`src/rtl/accum_seq_ctrl.sv`:
```
// Control-word sequencer for the MVU BRAM accumulator bank: queues accumulate
// instructions and emits one {valid, op, size} word per dot-product beat.
module accum_seq_ctrl #(
  parameter int NUM_ACCUM = 8,
  parameter int ACCIDW    = 4,
  parameter int STEPW     = 16,
  parameter int QDEPTH    = 4
) (
  input  logic              clk,
  input  logic              rst,
  input  logic              inst_valid,
  output logic              inst_ready,
  input  logic [ACCIDW-1:0] inst_size,
  input  logic [STEPW-1:0]  inst_steps,
  input  logic              beat_valid,
  output logic [ACCIDW+2:0] accum_ctrl,
  output logic              inst_done,
  output logic              beat_err,
  output logic              inst_err,
  output logic              busy
);

  localparam int PW = $clog2(QDEPTH);
  localparam logic [ACCIDW:0] MAXSZ = (ACCIDW+1)'(NUM_ACCUM);

  localparam logic [1:0] OP_SET    = 2'd0;
  localparam logic [1:0] OP_UPD    = 2'd1;
  localparam logic [1:0] OP_WB     = 2'd2;
  localparam logic [1:0] OP_SET_WB = 2'd3;

  typedef struct packed {
    logic [ACCIDW-1:0] size;
    logic [STEPW-1:0]  steps;
  } inst_t;

  typedef enum logic {IDLE, RUN} state_t;

  state_t            state, state_nx;
  inst_t             q_mem [QDEPTH];
  logic [PW-1:0]     wr_ptr, rd_ptr;
  logic [PW:0]       q_cnt;
  logic              q_empty, q_full, push, pop, load;
  inst_t             head, act;
  logic              head_ok;
  logic [ACCIDW-1:0] ent_cnt;
  logic [STEPW-1:0]  step_cnt;
  logic              beat_fire, ent_last, step_last, last;
  logic [1:0]        op;

  // ---------------- instruction queue ----------------
  assign q_empty    = (q_cnt == '0);
  assign q_full     = (q_cnt == (PW+1)'(QDEPTH));
  assign inst_ready = !q_full && !rst;
  assign push       = inst_valid && inst_ready;
  assign head       = q_mem[rd_ptr];
  assign head_ok    = (head.size != '0) && ({1'b0, head.size} <= MAXSZ) && (head.steps != '0);

  always_ff @(posedge clk) begin
    if (push) q_mem[wr_ptr] <= '{size: inst_size, steps: inst_steps};
  end

  always_ff @(posedge clk or posedge rst) begin
    if (rst) begin
      wr_ptr <= '0;
      rd_ptr <= '0;
      q_cnt  <= '0;
    end else begin
      if (push) wr_ptr <= wr_ptr + 1'b1;
      if (pop)  rd_ptr <= rd_ptr + 1'b1;
      case ({push, pop})
        2'b10:   q_cnt <= q_cnt + 1'b1;
        2'b01:   q_cnt <= q_cnt - 1'b1;
        default: q_cnt <= q_cnt;
      endcase
    end
  end

  // ---------------- beat tracking ----------------
  assign beat_fire = beat_valid && (state == RUN);
  assign ent_last  = (ent_cnt == act.size - ACCIDW'(1));
  assign step_last = (step_cnt == act.steps - STEPW'(1));
  assign last      = beat_fire && ent_last && step_last;

  always_comb begin
    op = OP_UPD;
    if (act.steps == STEPW'(1))  op = OP_SET_WB;
    else if (step_cnt == '0)     op = OP_SET;
    else if (step_last)          op = OP_WB;
  end

  // ---------------- FSM ----------------
  always_ff @(posedge clk or posedge rst) begin
    if (rst) state <= IDLE;
    else     state <= state_nx;
  end

  // A pop on the last beat gives zero-bubble hand-over; illegal heads are popped and dropped.
  always_comb begin
    state_nx = state;
    pop      = 1'b0;
    load     = 1'b0;
    case (state)
      IDLE: begin
        if (!q_empty) begin
          pop  = 1'b1;
          load = head_ok;
          if (head_ok) state_nx = RUN;
        end
      end
      RUN: begin
        if (last) begin
          if (!q_empty) begin
            pop      = 1'b1;
            load     = head_ok;
            state_nx = head_ok ? RUN : IDLE;
          end else begin
            state_nx = IDLE;
          end
        end
      end
      default: state_nx = IDLE;
    endcase
  end

  always_ff @(posedge clk or posedge rst) begin
    if (rst) begin
      act      <= '0;
      ent_cnt  <= '0;
      step_cnt <= '0;
    end else if (load) begin
      act      <= head;
      ent_cnt  <= '0;
      step_cnt <= '0;
    end else if (beat_fire) begin
      if (ent_last) begin
        ent_cnt  <= '0;
        step_cnt <= step_last ? '0 : step_cnt + 1'b1;
      end else begin
        ent_cnt  <= ent_cnt + 1'b1;
      end
    end
  end

  // ---------------- registered outputs ----------------
  always_ff @(posedge clk or posedge rst) begin
    if (rst) begin
      accum_ctrl <= '0;
      inst_done  <= 1'b0;
      beat_err   <= 1'b0;
      inst_err   <= 1'b0;
    end else begin
      accum_ctrl <= beat_fire ? {1'b1, op, act.size} : '0;
      inst_done  <= last;
      beat_err   <= beat_valid && (state == IDLE);
      inst_err   <= pop && !head_ok;
    end
  end

  assign busy = (state == RUN) || !q_empty;

endmodule

```
`config.mk`:
```
export PLATFORM = ihp-sg13g2
export DESIGN_NAME = accum_seq_ctrl
export DESIGN_NICKNAME = d
export VERILOG_FILES = /design/src/rtl/accum_seq_ctrl.sv
export SDC_FILE = /design/constraint.sdc
export NUM_CORES = 1
export LEC_CHECK = 0
export BUFFER_PORTS_ARGS = -buffer_cell sg13g2_buf_2
export CORE_MARGIN = 24
export CORE_UTILIZATION = 35
export DETAILED_ROUTE_END_ITERATION = 8
export GPL_ROUTABILITY_DRIVEN = 0
export GPL_TIMING_DRIVEN = 1
export RECOVER_POWER = 50
export SETUP_SLACK_MARGIN = 0.5
export SLEW_MARGIN = 20
export SYNTH_ARGS = -nofsm -noshare
export SYNTH_HDL_FRONTEND = slang
export SYNTH_SLANG_ARGS = --single-unit
```
`constraint.sdc`:
```
create_clock -name clk -period 4 [get_ports clk]
set_clock_uncertainty 0.1 [all_clocks]
set_input_delay 0.2 -clock clk [delete_from_list [all_inputs] [get_ports clk]]
set_output_delay 0.2 -clock clk [all_outputs]
set_load 0.1 [all_outputs]
```
[Word level (Yosys, flattened, before mapping)]
Memories as Yosys holds them, arrays and structs flattened.
Index checks and enable logic that the tools add are counted.
Cells by class
  add/sub/neg operators: 8
  reduce and logical (&&, ||, !) cells: 22
  equality and inequality tests: 6
  multiplexer cells: 24
  bitwise logic cells: 1
  magnitude comparators: 1
Operator list (count)
  16-bit 2-to-1 mux: 4
  16-bit by 1-bit adder with 16-bit output (second input constant): 1
  16-bit by 1-bit == test with 1-bit output (second input constant): 1
  16-bit == test: 1
  16-bit logical NOT: 1
  16-bit nonzero test: 1
  16-bit by 1-bit subtractor with 16-bit output (second input constant): 1
  4-bit 2-to-1 mux: 3
  1-bit logical AND: 9
  1-bit 2-to-1 mux: 9
  7-bit 2-to-1 mux: 1
  2-bit 2-to-1 mux: 3
  1-bit one-hot mux with 2 select lines: 3
  3-bit one-hot mux with 2 select lines: 1
  2-bit nonzero test: 3
  2-bit by 1-bit adder with 2-bit output (second input constant): 2
  4-bit by 1-bit adder with 4-bit output (second input constant): 1
  4-bit == test: 1
  4-bit <= comparator (second input constant): 1
  1-bit logical NOT: 4
  4-bit nonzero test: 1
  4-bit by 1-bit subtractor with 4-bit output (second input constant): 1
  3-bit by 1-bit adder with 3-bit output (second input constant): 1
  3-bit == test (second input constant): 1
  other kinds (7): 7
Storage, ports and cells
  output and inout bits: 12
  word-level logic and storage cells: 75
  register bits after elaboration: 58
  memories kept: 1
  input bits: 24
  RAM bits: 80
Memory list
  q_mem: words 4, bits a word 20, read ports 1, clocked after Yosys merged registers in 0, write ports 1, line 39  | inst_t q_mem [QDEPTH];

[Depth between registers and ports, before layout]
Gate-level depths: netlist of the first run.
An unclocked memory read counts as a cell.
  depth in word-level cells: 9
  mapped depth: 12
  gate-level depth less buffers: 8

[Worst setup path before layout of the first run]
Ideal clock, no wire load.
  kind: register to register
  from: register q_cnt[0]
  to: memory q_mem[1][0] (netlist name)
  library setup time: 118 ps
  cell stages (with the launch flop): 11
  arrival: 1968 ps
  path slack: 1814 ps
  period minus slack after synthesis: 2186 ps
  required time: 3782 ps
  cells stage by stage: dfrbpq_1 buf_1 nor2_1 a21oi_1 and2_1 buf_1 nand2_1 or2_1 buf_1 buf_1 mux2_1
On the way
  longest elaborated chain between the ends: 6
RTL lines
  start: declaration: line 41  | logic [PW:0] q_cnt;
  start signal: assignment: line 71  | 2'b10: q_cnt <= q_cnt + 1'b1;
  start signal: assignment: line 72  | 2'b01: q_cnt <= q_cnt - 1'b1;
  start signal: assignment: line 73  | default: q_cnt <= q_cnt;
  3-bit == test: line 52  | assign q_full = (q_cnt == (PW+1)'(QDEPTH));
  1-bit logical NOT: line 53  | assign inst_ready = !q_full && !rst;
  1-bit logical AND: line 53
  named net inst_ready: line 12  | output logic inst_ready,
  1-bit logical AND: line 54  | assign push = inst_valid && inst_ready;
  1-bit 2-to-1 mux: line 59  | if (push) q_mem[wr_ptr] <= '{size: inst_size, steps: inst_steps};
  1-bit 2-to-1 mux (implied by the code): line 59
  end: declaration: line 39
The timed path passes the listed nets, and every way through them passes these cells.

[Worst setup path after layout of the first run]
  from: register rd_ptr[0]
  to: register act[3] (netlist name)
On the way
  longest elaborated chain between the ends: 7
RTL lines
  start: declaration: line 40  | logic [PW-1:0] wr_ptr, rd_ptr;
  start signal: assignment: line 69  | if (pop) rd_ptr <= rd_ptr + 1'b1;
  memory read 4 x 20 bit *
  4-bit <= comparator or 4-bit nonzero test (tied branches): line 56  | assign head_ok = (head.size != '0) && ({1'b0, head.size} <= MAXSZ) && (head.steps != '0);
  1-bit logical AND (2 in a row): line 56
  1-bit 2-to-1 mux: line 104, 112
  1-bit 2-to-1 mux: line 111  | if (last) begin
  1-bit one-hot mux with 2 select lines: line 102  | case (state)
  end signal: assignment: line 127  | act <= '0;
  end signal: assignment: line 131  | act <= head;
  end: declaration: line 43  | inst_t head, act;
Mark *: on every way between the ends. The rest lies on a longest branch, timed or not.
A chain may end at the register's enable or synchronous reset.

==> results of run 1 <==
worst reg2reg max path, stage delays in order, from the launching register on:
cell and delay, ns:
dfrbpq_1 0.36, buf_1 0.40, mux4_1 0.35, nor4_1 0.22, nand4_1 0.22, nand2_1 0.09
or2_1 0.13, nor2_2 0.08, buf_1 0.18, buf_1 0.20, mux2_1 0.17
cell type report:
| cell class | instances | area share (%) |
|---|---|---|
| clock buffer | 49 | 10.0 |
| sequential | 138 | 44.9 |
| tie | 80 | 3.86 |
| inverter | 17 | 0.615 |
| timing repair buffer | 85 | 5.62 |
| clock inverter | 10 | 0.362 |
| multi-input combinational | 368 | 34.6 |
flip-flops by register name, indices dropped and copies added, names as in the netlist:
name and flops:
accum_ctrl 7, state 1, ent_cnt 4, q_cnt 3
beat_err 1, q_mem 80, rd_ptr 2, inst_done 1
act 20, wr_ptr 2, inst_err 1, step_cnt 16
metal layers:
layer / track usage, % / routed length [um] / up-vias
Metal5: 0 / 0 / -
Metal4: 0 / 98 / 0
Metal3: 9.21 / 10300 / 23
Metal2: 11.0 / 10000 / 1990
Metal1: - / - / 2411
power by group through the flow:
stage / sequential (mW) / combinational, mW / clock (mW)
floorplan: 2.74 / 1.08 / 0
global placement: 2.87 / 1.19 / 0
detailed placement: 2.87 / 1.22 / 0
CTS: 2.85 / 1.24 / 1.71
global route: 2.90 / 1.35 / 1.78
finish: 2.84 / 1.24 / 1.69
logic make-up after synthesis:
family,share of synthesized area (%)
and+or+nand+nor,12.3
DFF,54.1
muxes,21.5
buffers and inverters,4.10
AOI/OAI and AO/OA,3.43
xor gates and xnor gates,4.42
other,0.0581
worst min path at each step:
stage                                       end             startpoint  slack, ns
after floorplan              beat_err$_DFF_PP0_        state$_DFF_PP0_       0.15
after global placement    wr_ptr[0]$_DFFE_PP0P_  wr_ptr[0]$_DFFE_PP0P_       0.19
after detailed placement  wr_ptr[0]$_DFFE_PP0P_  wr_ptr[0]$_DFFE_PP0P_       0.20
after CTS                 wr_ptr[1]$_DFFE_PP0P_                    rst       0.09
after global routing      wr_ptr[0]$_DFFE_PP0P_                    rst       0.10
final                     wr_ptr[1]$_DFFE_PP0P_                    rst       0.09
cells in the mapped netlist, drive strengths merged:
library cell / count
o21ai: 19
nor4: 15
and3: 3
dfrbpq: 138
buf: 42
nor2: 35
mux2: 106
and2: 10
xnor2: 27
nand3: 10
or3: 3
and4: 3
a21o: 7
or2: 7
a22oi: 5
a21oi: 7
nand2: 20
nand3b: 5
xor2: 11
nand2b: 4
nor3: 16
nand4: 13
or4: 2
inv: 17
nor2b: 17
mux4: 20
a221oi: 3
tiehi: 1
==> results.py, run 1 <==
metrics = {
    "run_status": {
        "status": "complete, but fails checks",
        "violations": "fanout limit",
    },
    "placed_design": {
        "port_buffers": 35,
        "dp_hpwl_um": 15400,
        "dp.cells": 667,
        "post-place-ws_ns": 1.40,
        "dpl-instance-area_mm2": 0.0132,
    },
    "sta": {
        "worst_slack_ns": 1.39,
        "relSlewSlack_pct": 82.7,
        "drv_slew": 0,
        "drv_fanout": 1,
        "finalHoldViolations": 0,
        "tns_ns": 0,
        "min_period_ns": 2.61,
        "worst_pin_slew_ns": 0.433,
        "timing.fmax_ghz": 0.383,
        "finalCritPeriodShare_pct": 65.2,
        "rsz0062_at_grt": "false",
        "setup_violations": 0,
        "whs_ns": 0.0854,
    },
    "logic_synthesis": {
        "synthDistinctLibCells": 36,
        "yosys_register_bits": 138,
        "syn_avg_cell_area_um2": 22.1,
        "yosysTopAreaCell": "dfrbpq_1",
        "ys_warn_count": 1,
        "synthTopCellsByArea": "dfrbpq_1 54%, mux2_1 15%, mux4_1 6.1%, xnor2_1 3.1%, nor2_1 2.0%",
        "ys_seq_area_share_pct": 54.1,
        "syn_inst": 566,
        "yosys.area.top_type_share_pct": 54.1,
        "syn-cell-area_mm2": 0.0125,
    },
    "power_and_ir_drop": {
        "p_int_mw": 4.48,
        "p_clk_share_pct": 29.3,
        "seq_power_share_pct": 49.3,
        "irDropWorstVdd_mv": 5.07,
        "p_sw_share_pct": 22.3,
        "power_mw": 5.77,
        "p_switching_mw": 1.29,
        "power_frac_comb_pct": 21.4,
        "leakagePower_nw": 1350,
        "cellPowerDensity_mw_per_mm2": 384,
    },
    "clocking": {
        "cts_tree": "done",
        "cts_resized": 0,
        "cts_hold_buf": 21,
        "cts_made_buffers": 49,
        "cts-htree-levels": 5,
        "path_clk_slew_ns": 0.03,
        "cts_setup_buffers": 0,
        "clkLatencyLatePin_ns": 0.37,
        "root_buffer": "buf_8",
        "clock_path_buffers": 3,
        "clock_sinks": 138,
    },
    "floorplanning": {
        "dieArea_mm2": 0.0561,
        "die_x_um": 237,
        "initial_core_util_pct": 35.7,
        "fp-row-count": 49,
        "nWellTaps": 0,
        "coreArea_mm2": 0.0349,
        "io_pins": 36,
        "die_h_um": 237,
    },
    "worst_setup_path": {
        "slowest_stage": "buf_1",
        "rr_worst_depth": 10,
        "cp_cell_sequence": "buf_1 -> mux4_1 -> nor4_1 -> nand4_1 -> nand2_1 -> or2_1 -> nor2_2 -> buf_1 -> buf_1 -> mux2_1",
        "cpPeakStageDelay_ns": 0.40,
        "crit_required_ns": 4.15,
        "path_depth": 10,
        "crit_buf_inv": 3,
        "reg2reg_to": "act[3]$_DFFE_PP0P_",
        "worstPathMaxFanout": 8,
        "worst-endpoint-arrival_ns": 2.76,
        "crit_family": "buffers and inverters",
        "reg2reg_slack_ns": 1.39,
        "path_class": "reg2reg",
        "worstSetupEndpointType": "flip-flop",
        "start_kind": "flip-flop",
        "reg2reg_from": "rd_ptr[0]$_DFFE_PP0P_",
        "endpoint": "act[3]$_DFFE_PP0P_",
        "critPathMostFrequentCell": "buf_1",
        "worstSetupStartpoint": "rd_ptr[0]$_DFFE_PP0P_",
    },
    "cells_and_area": {
        "fin_area_mm2": 0.0150,
        "diodes": 0,
        "regArea_mm2": 0.00676,
        "final_layout_size_suffix_gt1_share_pct": 10.3,
        "final_nets": 763,
        "fill_cells": 2039,
        "synthToLayoutAreaGrowth_pct": 20.5,
        "multiInputGateArea_mm2": 0.00521,
        "fin_util_pct": 43.1,
        "instances_no_fill": 747,
        "final_common_cell": "dfrbpq_1",
        "final_cell_mix": "138 x dfrbpq_1, 106 x mux2_1, 80 x tiehi, 43 x buf_1, 34 x nor2_1",
    },
    "grt": {
        "grt_pass1_wl_um": 32500,
        "gr-usage-all-layers_pct": 5.02,
        "antenna_found_initial": 0,
        "grt_pass1_vias": 4889,
        "grt_max_degree": 17,
        "grt_overflow": 0,
    },
    "detailed_routing": {
        "antenna_violating_nets_post_route": 0,
        "drc_errors": 0,
        "first_pass_iters": 4,
        "wirelength_um": 20400,
        "drtIter0Drc": 168,
        "num_vias": 4424,
        "viasPerCell": 5.92,
        "wl_per_cell_um": 27.3,
    },
    "flow_run": {
        "cap_violations": 0,
    },
    "hold_path": {
        "hold_class": "in2async",
    },
}
(Power assumes the default switching activity.)
==> run 2: changes to the inputs <==
--- a/config.mk
+++ b/config.mk
@@ -5,6 +5,7 @@
 export SDC_FILE = /design/constraint.sdc
 export NUM_CORES = 1
 export LEC_CHECK = 0
+export ABC_AREA = 1
 export BUFFER_PORTS_ARGS = -buffer_cell sg13g2_buf_2
 export CORE_MARGIN = 24
 export CORE_UTILIZATION = 35
==> constraint.sdc (replaced) <==
create_clock -name clk -period 2.65 [get_ports clk]
set_clock_uncertainty 0.1 [all_clocks]
set_input_delay 0.1325 -clock clk [delete_from_list [all_inputs] [get_ports clk]]
set_output_delay 0.1325 -clock clk [all_outputs]
set_load 0.1 [all_outputs]
==> results.py, run 2 <==
metrics = {
    "floorplanning": {
        "coreArea_mm2": 0.0354,
        "fp-row-count": 49,
        "io_pins": 36,
        "nWellTaps": 0,
        "initial_core_util_pct": 36.2,
        "die_h_um": 239,
        "dieArea_mm2": 0.0573,
        "die_x_um": 239,
    },
    "detailed_routing": {
        "wl_per_cell_um": 21.3,
        "num_vias": 6176,
        "routed.top_layer": "Metal4",
        "wirelength_um": 24100,
        "viasPerCell": 5.45,
        "first_pass_iters": 4,
        "antenna_violating_nets_post_route": 0,
        "drc_errors": 0,
        "drt-metal2-wl_um": 12700,
        "wl_metal4_um": 1030,
        "drtIter0Drc": 264,
        "metal3_length_um": 10300,
    },
    "grt": {
        "grt_pass1_wl_um": 37600,
        "grt_pass1_vias": 6146,
        "grt_max_degree": 17,
        "antenna_found_initial": 0,
        "grt_overflow": 0,
        "gr-usage-all-layers_pct": 5.50,
    },
    "cells_and_area": {
        "largest_reg_flops": 80,
        "diodes": 0,
        "instances_no_fill": 1133,
        "final_common_cell": "nand2_1",
        "final_layout_size_suffix_gt1_share_pct": 13.2,
        "reg_top3": "q_mem x80, act x20, step_cnt x16",
        "final_nets": 1149,
        "top_register": "q_mem",
        "final_cell_mix": "211 x nand2_1, 136 x o21ai_1, 131 x dfrbpq_1, 105 x buf_1, 100 x inv_1",
        "synthToLayoutAreaGrowth_pct": 27.6,
    },
    "worst_setup_path": {
        "crit_required_ns": 2.79,
        "slowest_stage": "dfrbpq_1",
        "path_class": "reg2reg",
        "start_kind": "flip-flop",
        "worst-endpoint-arrival_ns": 2.26,
        "cp_cell_sequence": "nor2_2 -> buf_1 -> buf_1 -> buf_1 -> buf_1 -> buf_1 -> buf_1 -> buf_1 -> buf_1 -> buf_1 -> buf_1 -> buf_1 -> buf_1 -> buf_1 -> buf_1 -> buf_1 -> buf_1 -> buf_1 -> buf_1 -> and2_1 -> nand4_1 -> nand2_1",
        "worstPathMaxFanout": 4,
        "critPathMostFrequentCell": "buf_1",
        "crit_buf_inv": 18,
        "rr_worst_depth": 22,
        "worstSetupEndpointType": "flip-flop",
        "path_depth": 22,
        "cpPeakStageDelay_ns": 0.19,
        "crit_family": "buffers and inverters",
    },
    "flow_run": {
        "cap_violations": 0,
    },
    "power_and_ir_drop": {
        "irDropWorstVdd_mv": 9.87,
        "leakagePower_nw": 1290,
        "cellPowerDensity_mw_per_mm2": 584,
    },
    "clocking": {
        "cts_tree": "done",
        "clkLatencyLatePin_ns": 0.37,
        "clock_path_buffers": 3,
        "path_clk_slew_ns": 0.03,
        "root_buffer": "buf_8",
        "cts-htree-levels": 5,
        "clock_sinks": 138,
        "cts_made_buffers": 49,
    },
    "logic_synthesis": {
        "syn-cell-area_mm2": 0.0128,
        "yosys_register_bits": 138,
        "ys_seq_area_share_pct": 52.7,
        "synthDistinctLibCells": 30,
        "syn_inst": 863,
        "ys_warn_count": 1,
        "synth_common_cells": "224 x nand2_1, 138 x dfrbpq_1, 136 x o21ai_1",
        "synth_most_common_cell": "nand2_1",
        "synthTopCellsByArea": "dfrbpq_1 53%, nand2_1 13%, o21ai_1 9.6%, inv_1 3.9%, nand3_1 3.3%",
        "yosysTopAreaCell": "dfrbpq_1",
        "synthFlopType": "dfrbpq_1",
        "syn_avg_cell_area_um2": 14.9,
        "yosys.area.top_type_share_pct": 52.7,
    },
    "sta": {
        "rsz0062_at_grt": "true",
        "drv_slew": 0,
        "min_period_ns": 2.13,
        "worst_pin_slew_ns": 0.588,
        "timing.fmax_ghz": 0.470,
        "finalHoldViolations": 0,
        "drv_fanout": 1,
        "tns_ns": 0,
        "relSlewSlack_pct": 76.6,
        "setup_violations": 0,
        "finalCritPeriodShare_pct": 80.2,
    },
    "run_status": {
        "violations": "fanout limit",
        "status": "complete, but fails checks",
    },
    "hold_path": {
        "hold_class": "in2async",
    },
    "placed_design": {
        "port_buffers": 35,
        "dp_hpwl_um": 17500,
        "dp.cells": 1001,
    },
}
==> run 2: changes by cell type after synthesis, moves of 20 or more <==
| cell | delta |
|---|---|
| inv_1 | +75 |
| nand2_1 | +204 |
| mux4_1 | -20 |
| mux2_1 | -105 |
| nand3_1 | +37 |
| o21ai_1 | +117 |
| a21oi_1 | +36 |
==> run 2: per-stage QoR <==
| stage | hold slack, ns | instance area, um2 | util [%] | worst slack (ns) | power, mW |
|---|---|---|---|---|---|
| 6_report | 0.0324 | 16300 | 46.2 | 0.525 | 9.55 |
| 5_1_grt | 0.0237 | 16300 | 46.2 | 0.297 | 10.1 |
| 4_1_cts | 0.0117 | 15900 | 44.8 | 0.503 | 9.32 |
| 3_5_place_dp | 0.182 | 13800 | 39.1 | 0.214 | 6.67 |
| 3_3_place_gp | 0.177 | 13800 | 39.0 | 0.282 | 6.60 |
| 2_1_floorplan | 0.123 | 13400 | - | 0.655 | 6.08 |
==> run 2: repair_timing <==
item | in CTS | in global routing
setup endpoints to repair | 43 | 45
gates cloned | 0 | 0
hold buffers | 23 | 0
pin swaps | 3 | 20
hold endpoints to repair | 84 | 0
setup buffers | 8 | 42
gates resized for setup | 9 | 61
==> run 2: cells by family (layout without fill, tap and decap cells) <==
family | Yosys count | count (layout) | synth area share (%)
other | 1 | 80 | 0.0566
XOR/XNOR | 21 | 21 | 2.38
multiplexers | 1 | 1 | 0.142
buffers and inverters | 138 | 329 | 7.43
AND/OR/NAND/NOR | 376 | 376 | 23.6
AO/OA/AOI/OAI | 188 | 188 | 13.6
flip-flops | 138 | 138 | 52.7
==> run 2: routing by layer <==
metal / global-route usage (%) / vias up
Metal2: 13.4 / 2672
Metal3: 8.97 / 144
Metal4: 0.0752 / 0
Metal1: - / 3360
Metal5: 0 / -
==> run 2: cell type report <==
cell class | instances | area (um2)
clock buffers | 49 | 1500
repair buffers | 177 | 1720
tie cells | 80 | 581
inverters | 93 | 523
fillers | 2134 | 19000
multi-input cells | 586 | 5200
flip-flops and latches | 138 | 6770
clock inverters | 10 | 54.4
==> run 2: worst paths after layout <==
path,endpoint,slack (ns),start
min in group clk,wr_ptr[1]$_DFFE_PP0P_,0.04,rst
setup reg to reg,accum_ctrl[4]$_DFF_PP0_,0.52,act[4]$_DFFE_PP0P_
hold / removal,ent_cnt[2]$_DFFE_PP0P_,0.03,rst
hold reg to reg,q_mem[3][5]$_DFFE_PP_,0.19,q_mem[3][5]$_DFFE_PP_
setup / recovery,accum_ctrl[4]$_DFF_PP0_,0.52,act[4]$_DFFE_PP0P_
max in group asynchronous,act[8]$_DFFE_PP0P_,1.65,rst
==> run 2: report_power, final <==
part	internal (mW)	switching [mW]
Clock	1.80	0.751
Sequential	4.00	0.386
Combinational	1.09	1.52
==> run 3: changes to the inputs <==
--- a/config.mk
+++ b/config.mk
@@ -5,7 +5,7 @@
 export SDC_FILE = /design/constraint.sdc
 export NUM_CORES = 1
 export LEC_CHECK = 0
-export ABC_AREA = 1
+export ABC_AREA = 0
 export BUFFER_PORTS_ARGS = -buffer_cell sg13g2_buf_2
 export CORE_MARGIN = 24
 export CORE_UTILIZATION = 35
==> constraint.sdc (replaced) <==
create_clock -name clk -period 1.7 [get_ports clk]
set_clock_uncertainty 0.1 [all_clocks]
set_input_delay 0.085 -clock clk [delete_from_list [all_inputs] [get_ports clk]]
set_output_delay 0.085 -clock clk [all_outputs]
set_load 0.1 [all_outputs]
==> results.py, run 3 (synthesized netlist as in run 1, its figures left out) <==
metrics = {
    "run_status": {
        "status": "complete, but fails checks",
        "violations": "fanout limit, setup timing",
    },
    "worst_setup_path": {
        "start_kind": "flip-flop",
        "worstSetupStartpoint": "act[3]$_DFFE_PP0P_",
        "endpoint": "rd_ptr[1]$_DFFE_PP0P_",
        "worst-endpoint-arrival_ns": 1.97,
        "critPathMostFrequentCell": "nor3_2",
        "rr_worst_depth": 12,
        "path_class": "reg2reg",
        "reg2reg_from": "act[3]$_DFFE_PP0P_",
        "slowest_stage": "dfrbpq_2",
        "worstPathMaxFanout": 4,
        "cpPeakStageDelay_ns": 0.20,
        "crit_required_ns": 1.82,
        "reg2reg_to": "rd_ptr[1]$_DFFE_PP0P_",
        "cp_cell_sequence": "nor3_2 -> buf_1 -> nand4_1 -> a21o_1 -> a22oi_1 -> buf_2 -> and3_2 -> a21oi_2 -> buf_8 -> buf_4 -> nor3_2 -> xor2_1",
        "reg2reg_slack_ns": -0.15,
        "worstSetupEndpointType": "flip-flop",
    },
    "floorplanning": {
        "fp-row-count": 49,
        "die_x_um": 237,
        "initial_core_util_pct": 35.7,
        "die_h_um": 237,
        "dieArea_mm2": 0.0561,
        "io_pins": 36,
        "coreArea_mm2": 0.0349,
        "nWellTaps": 0,
    },
    "grt": {
        "antenna_found_initial": 0,
        "use_metal2_pct": 15.6,
        "grt_use_metal4_pct": 0.110,
        "grt_overflow": 0,
        "grt_pass1_vias": 5651,
        "gr-max-usage-layer": "Metal2",
        "grt_max_degree": 17,
        "use_metal3_pct": 9.29,
        "gr-usage-all-layers_pct": 6.08,
        "grt_pass1_wl_um": 39000,
    },
    "detailed_routing": {
        "drtIter0Drc": 181,
        "wl_per_cell_um": 26.6,
        "viasPerCell": 5.62,
        "wirelength_um": 25000,
        "antenna_violating_nets_post_route": 0,
        "drc_errors": 0,
        "first_pass_iters": 4,
        "num_vias": 5296,
    },
    "cells_and_area": {
        "fin_area_mm2": 0.0177,
        "synthToLayoutAreaGrowth_pct": 42.1,
        "fill_cells": 1851,
        "fin_util_pct": 50.8,
        "reg_top3": "q_mem x80, act x20, step_cnt x16",
        "diodes": 0,
        "instances_no_fill": 942,
        "top_register": "q_mem",
        "final_layout_size_suffix_gt1_share_pct": 21.9,
        "final_cell_mix": "166 x buf_1, 125 x dfrbpq_1, 106 x mux2_1, 80 x tiehi, 60 x buf_8",
        "final_common_cell": "buf_1",
        "final_nets": 958,
        "largest_reg_flops": 80,
    },
    "placed_design": {
        "dpl-instance-area_mm2": 0.0144,
        "port_buffers": 35,
        "dp_hpwl_um": 17800,
        "dp.cells": 793,
        "post-place-ws_ns": -0.288,
    },
    "clocking": {
        "cts_tree": "done",
        "clkLatencyLatePin_ns": 0.37,
        "cts-htree-levels": 5,
        "clock_sinks": 138,
        "path_clk_slew_ns": 0.03,
        "clock_path_buffers": 3,
        "root_buffer": "buf_8",
        "cts_made_buffers": 49,
    },
    "sta": {
        "drv_fanout": 1,
        "finalCritPeriodShare_pct": 109,
        "rsz0062_at_grt": "true",
        "min_period_ns": 1.85,
        "whs_ns": 0.163,
        "finalHoldViolations": 0,
        "timing.fmax_ghz": 0.540,
        "worst_slack_ns": -0.150,
        "drv_slew": 0,
        "setup_violations": 49,
        "tns_ns": -5.47,
        "relSlewSlack_pct": 82.8,
        "worst_pin_slew_ns": 0.430,
    },
    "power_and_ir_drop": {
        "power_mw": 15.1,
        "leakagePower_nw": 1240,
        "irDropWorstVdd_mv": 14.7,
        "cellPowerDensity_mw_per_mm2": 851,
    },
    "flow_run": {
        "cap_violations": 0,
    },
    "hold_path": {
        "hold_class": "in2reg",
    },
}
run 3: worst min path at each step:
stage                           from                  to  slack (ns)  cells after the start
after global placement    beat_valid  beat_err$_DFF_PP0_        0.16                      2
final                     beat_valid  beat_err$_DFF_PP0_        0.16                      3
after detailed placement  beat_valid  beat_err$_DFF_PP0_        0.16                      2
after CTS                 beat_valid  beat_err$_DFF_PP0_        0.15                      3
after floorplan           beat_valid  beat_err$_DFF_PP0_        0.08                      1
after global routing      beat_valid  beat_err$_DFF_PP0_        0.15                      3
run 3: report_power, final:
group / internal [mW] / switching (mW)
Combinational: 2.64 / 1.85
Clock: 2.80 / 1.19
Sequential: 6.06 / 0.546
run 3: area by class of cell:
class	count	area, um2	area share [%]
sequential	138	6780	38.2
inverter	17	92.5	0.522
clock inverter	10	54.4	0.307
timing repair buffer	280	3270	18.4
clock buffer	49	1500	8.48
multi-input combinational	368	5450	30.7
tie	80	581	3.27
run 3: worst max-delay path: cells and delay by family (launching register included):
kind            cells  cell delay [ns]
flops               1             0.20
compound gates      3             0.33
simple gates        4             0.53
buf+inv             4             0.38
xor+xnor            1             0.17
run 3: repair_timing:
item | 4_1_cts | 5_1_grt
hold endpoints to repair | 87 | 0
gates cloned | 0 | 0
endpoints found under the setup margin | 132 | 132
hold buffers | 23 | 0
gates resized for setup | 74 | 45
pin swaps | 25 | 16
setup buffers | 41 | 26
run 3: per-layer routing:
metal / routed length (um) / part of all wire, %
Metal5: 0 / 0
Metal2: 14100 / 56
Metal3: 10200 / 41
Metal4: 665 / 2.7
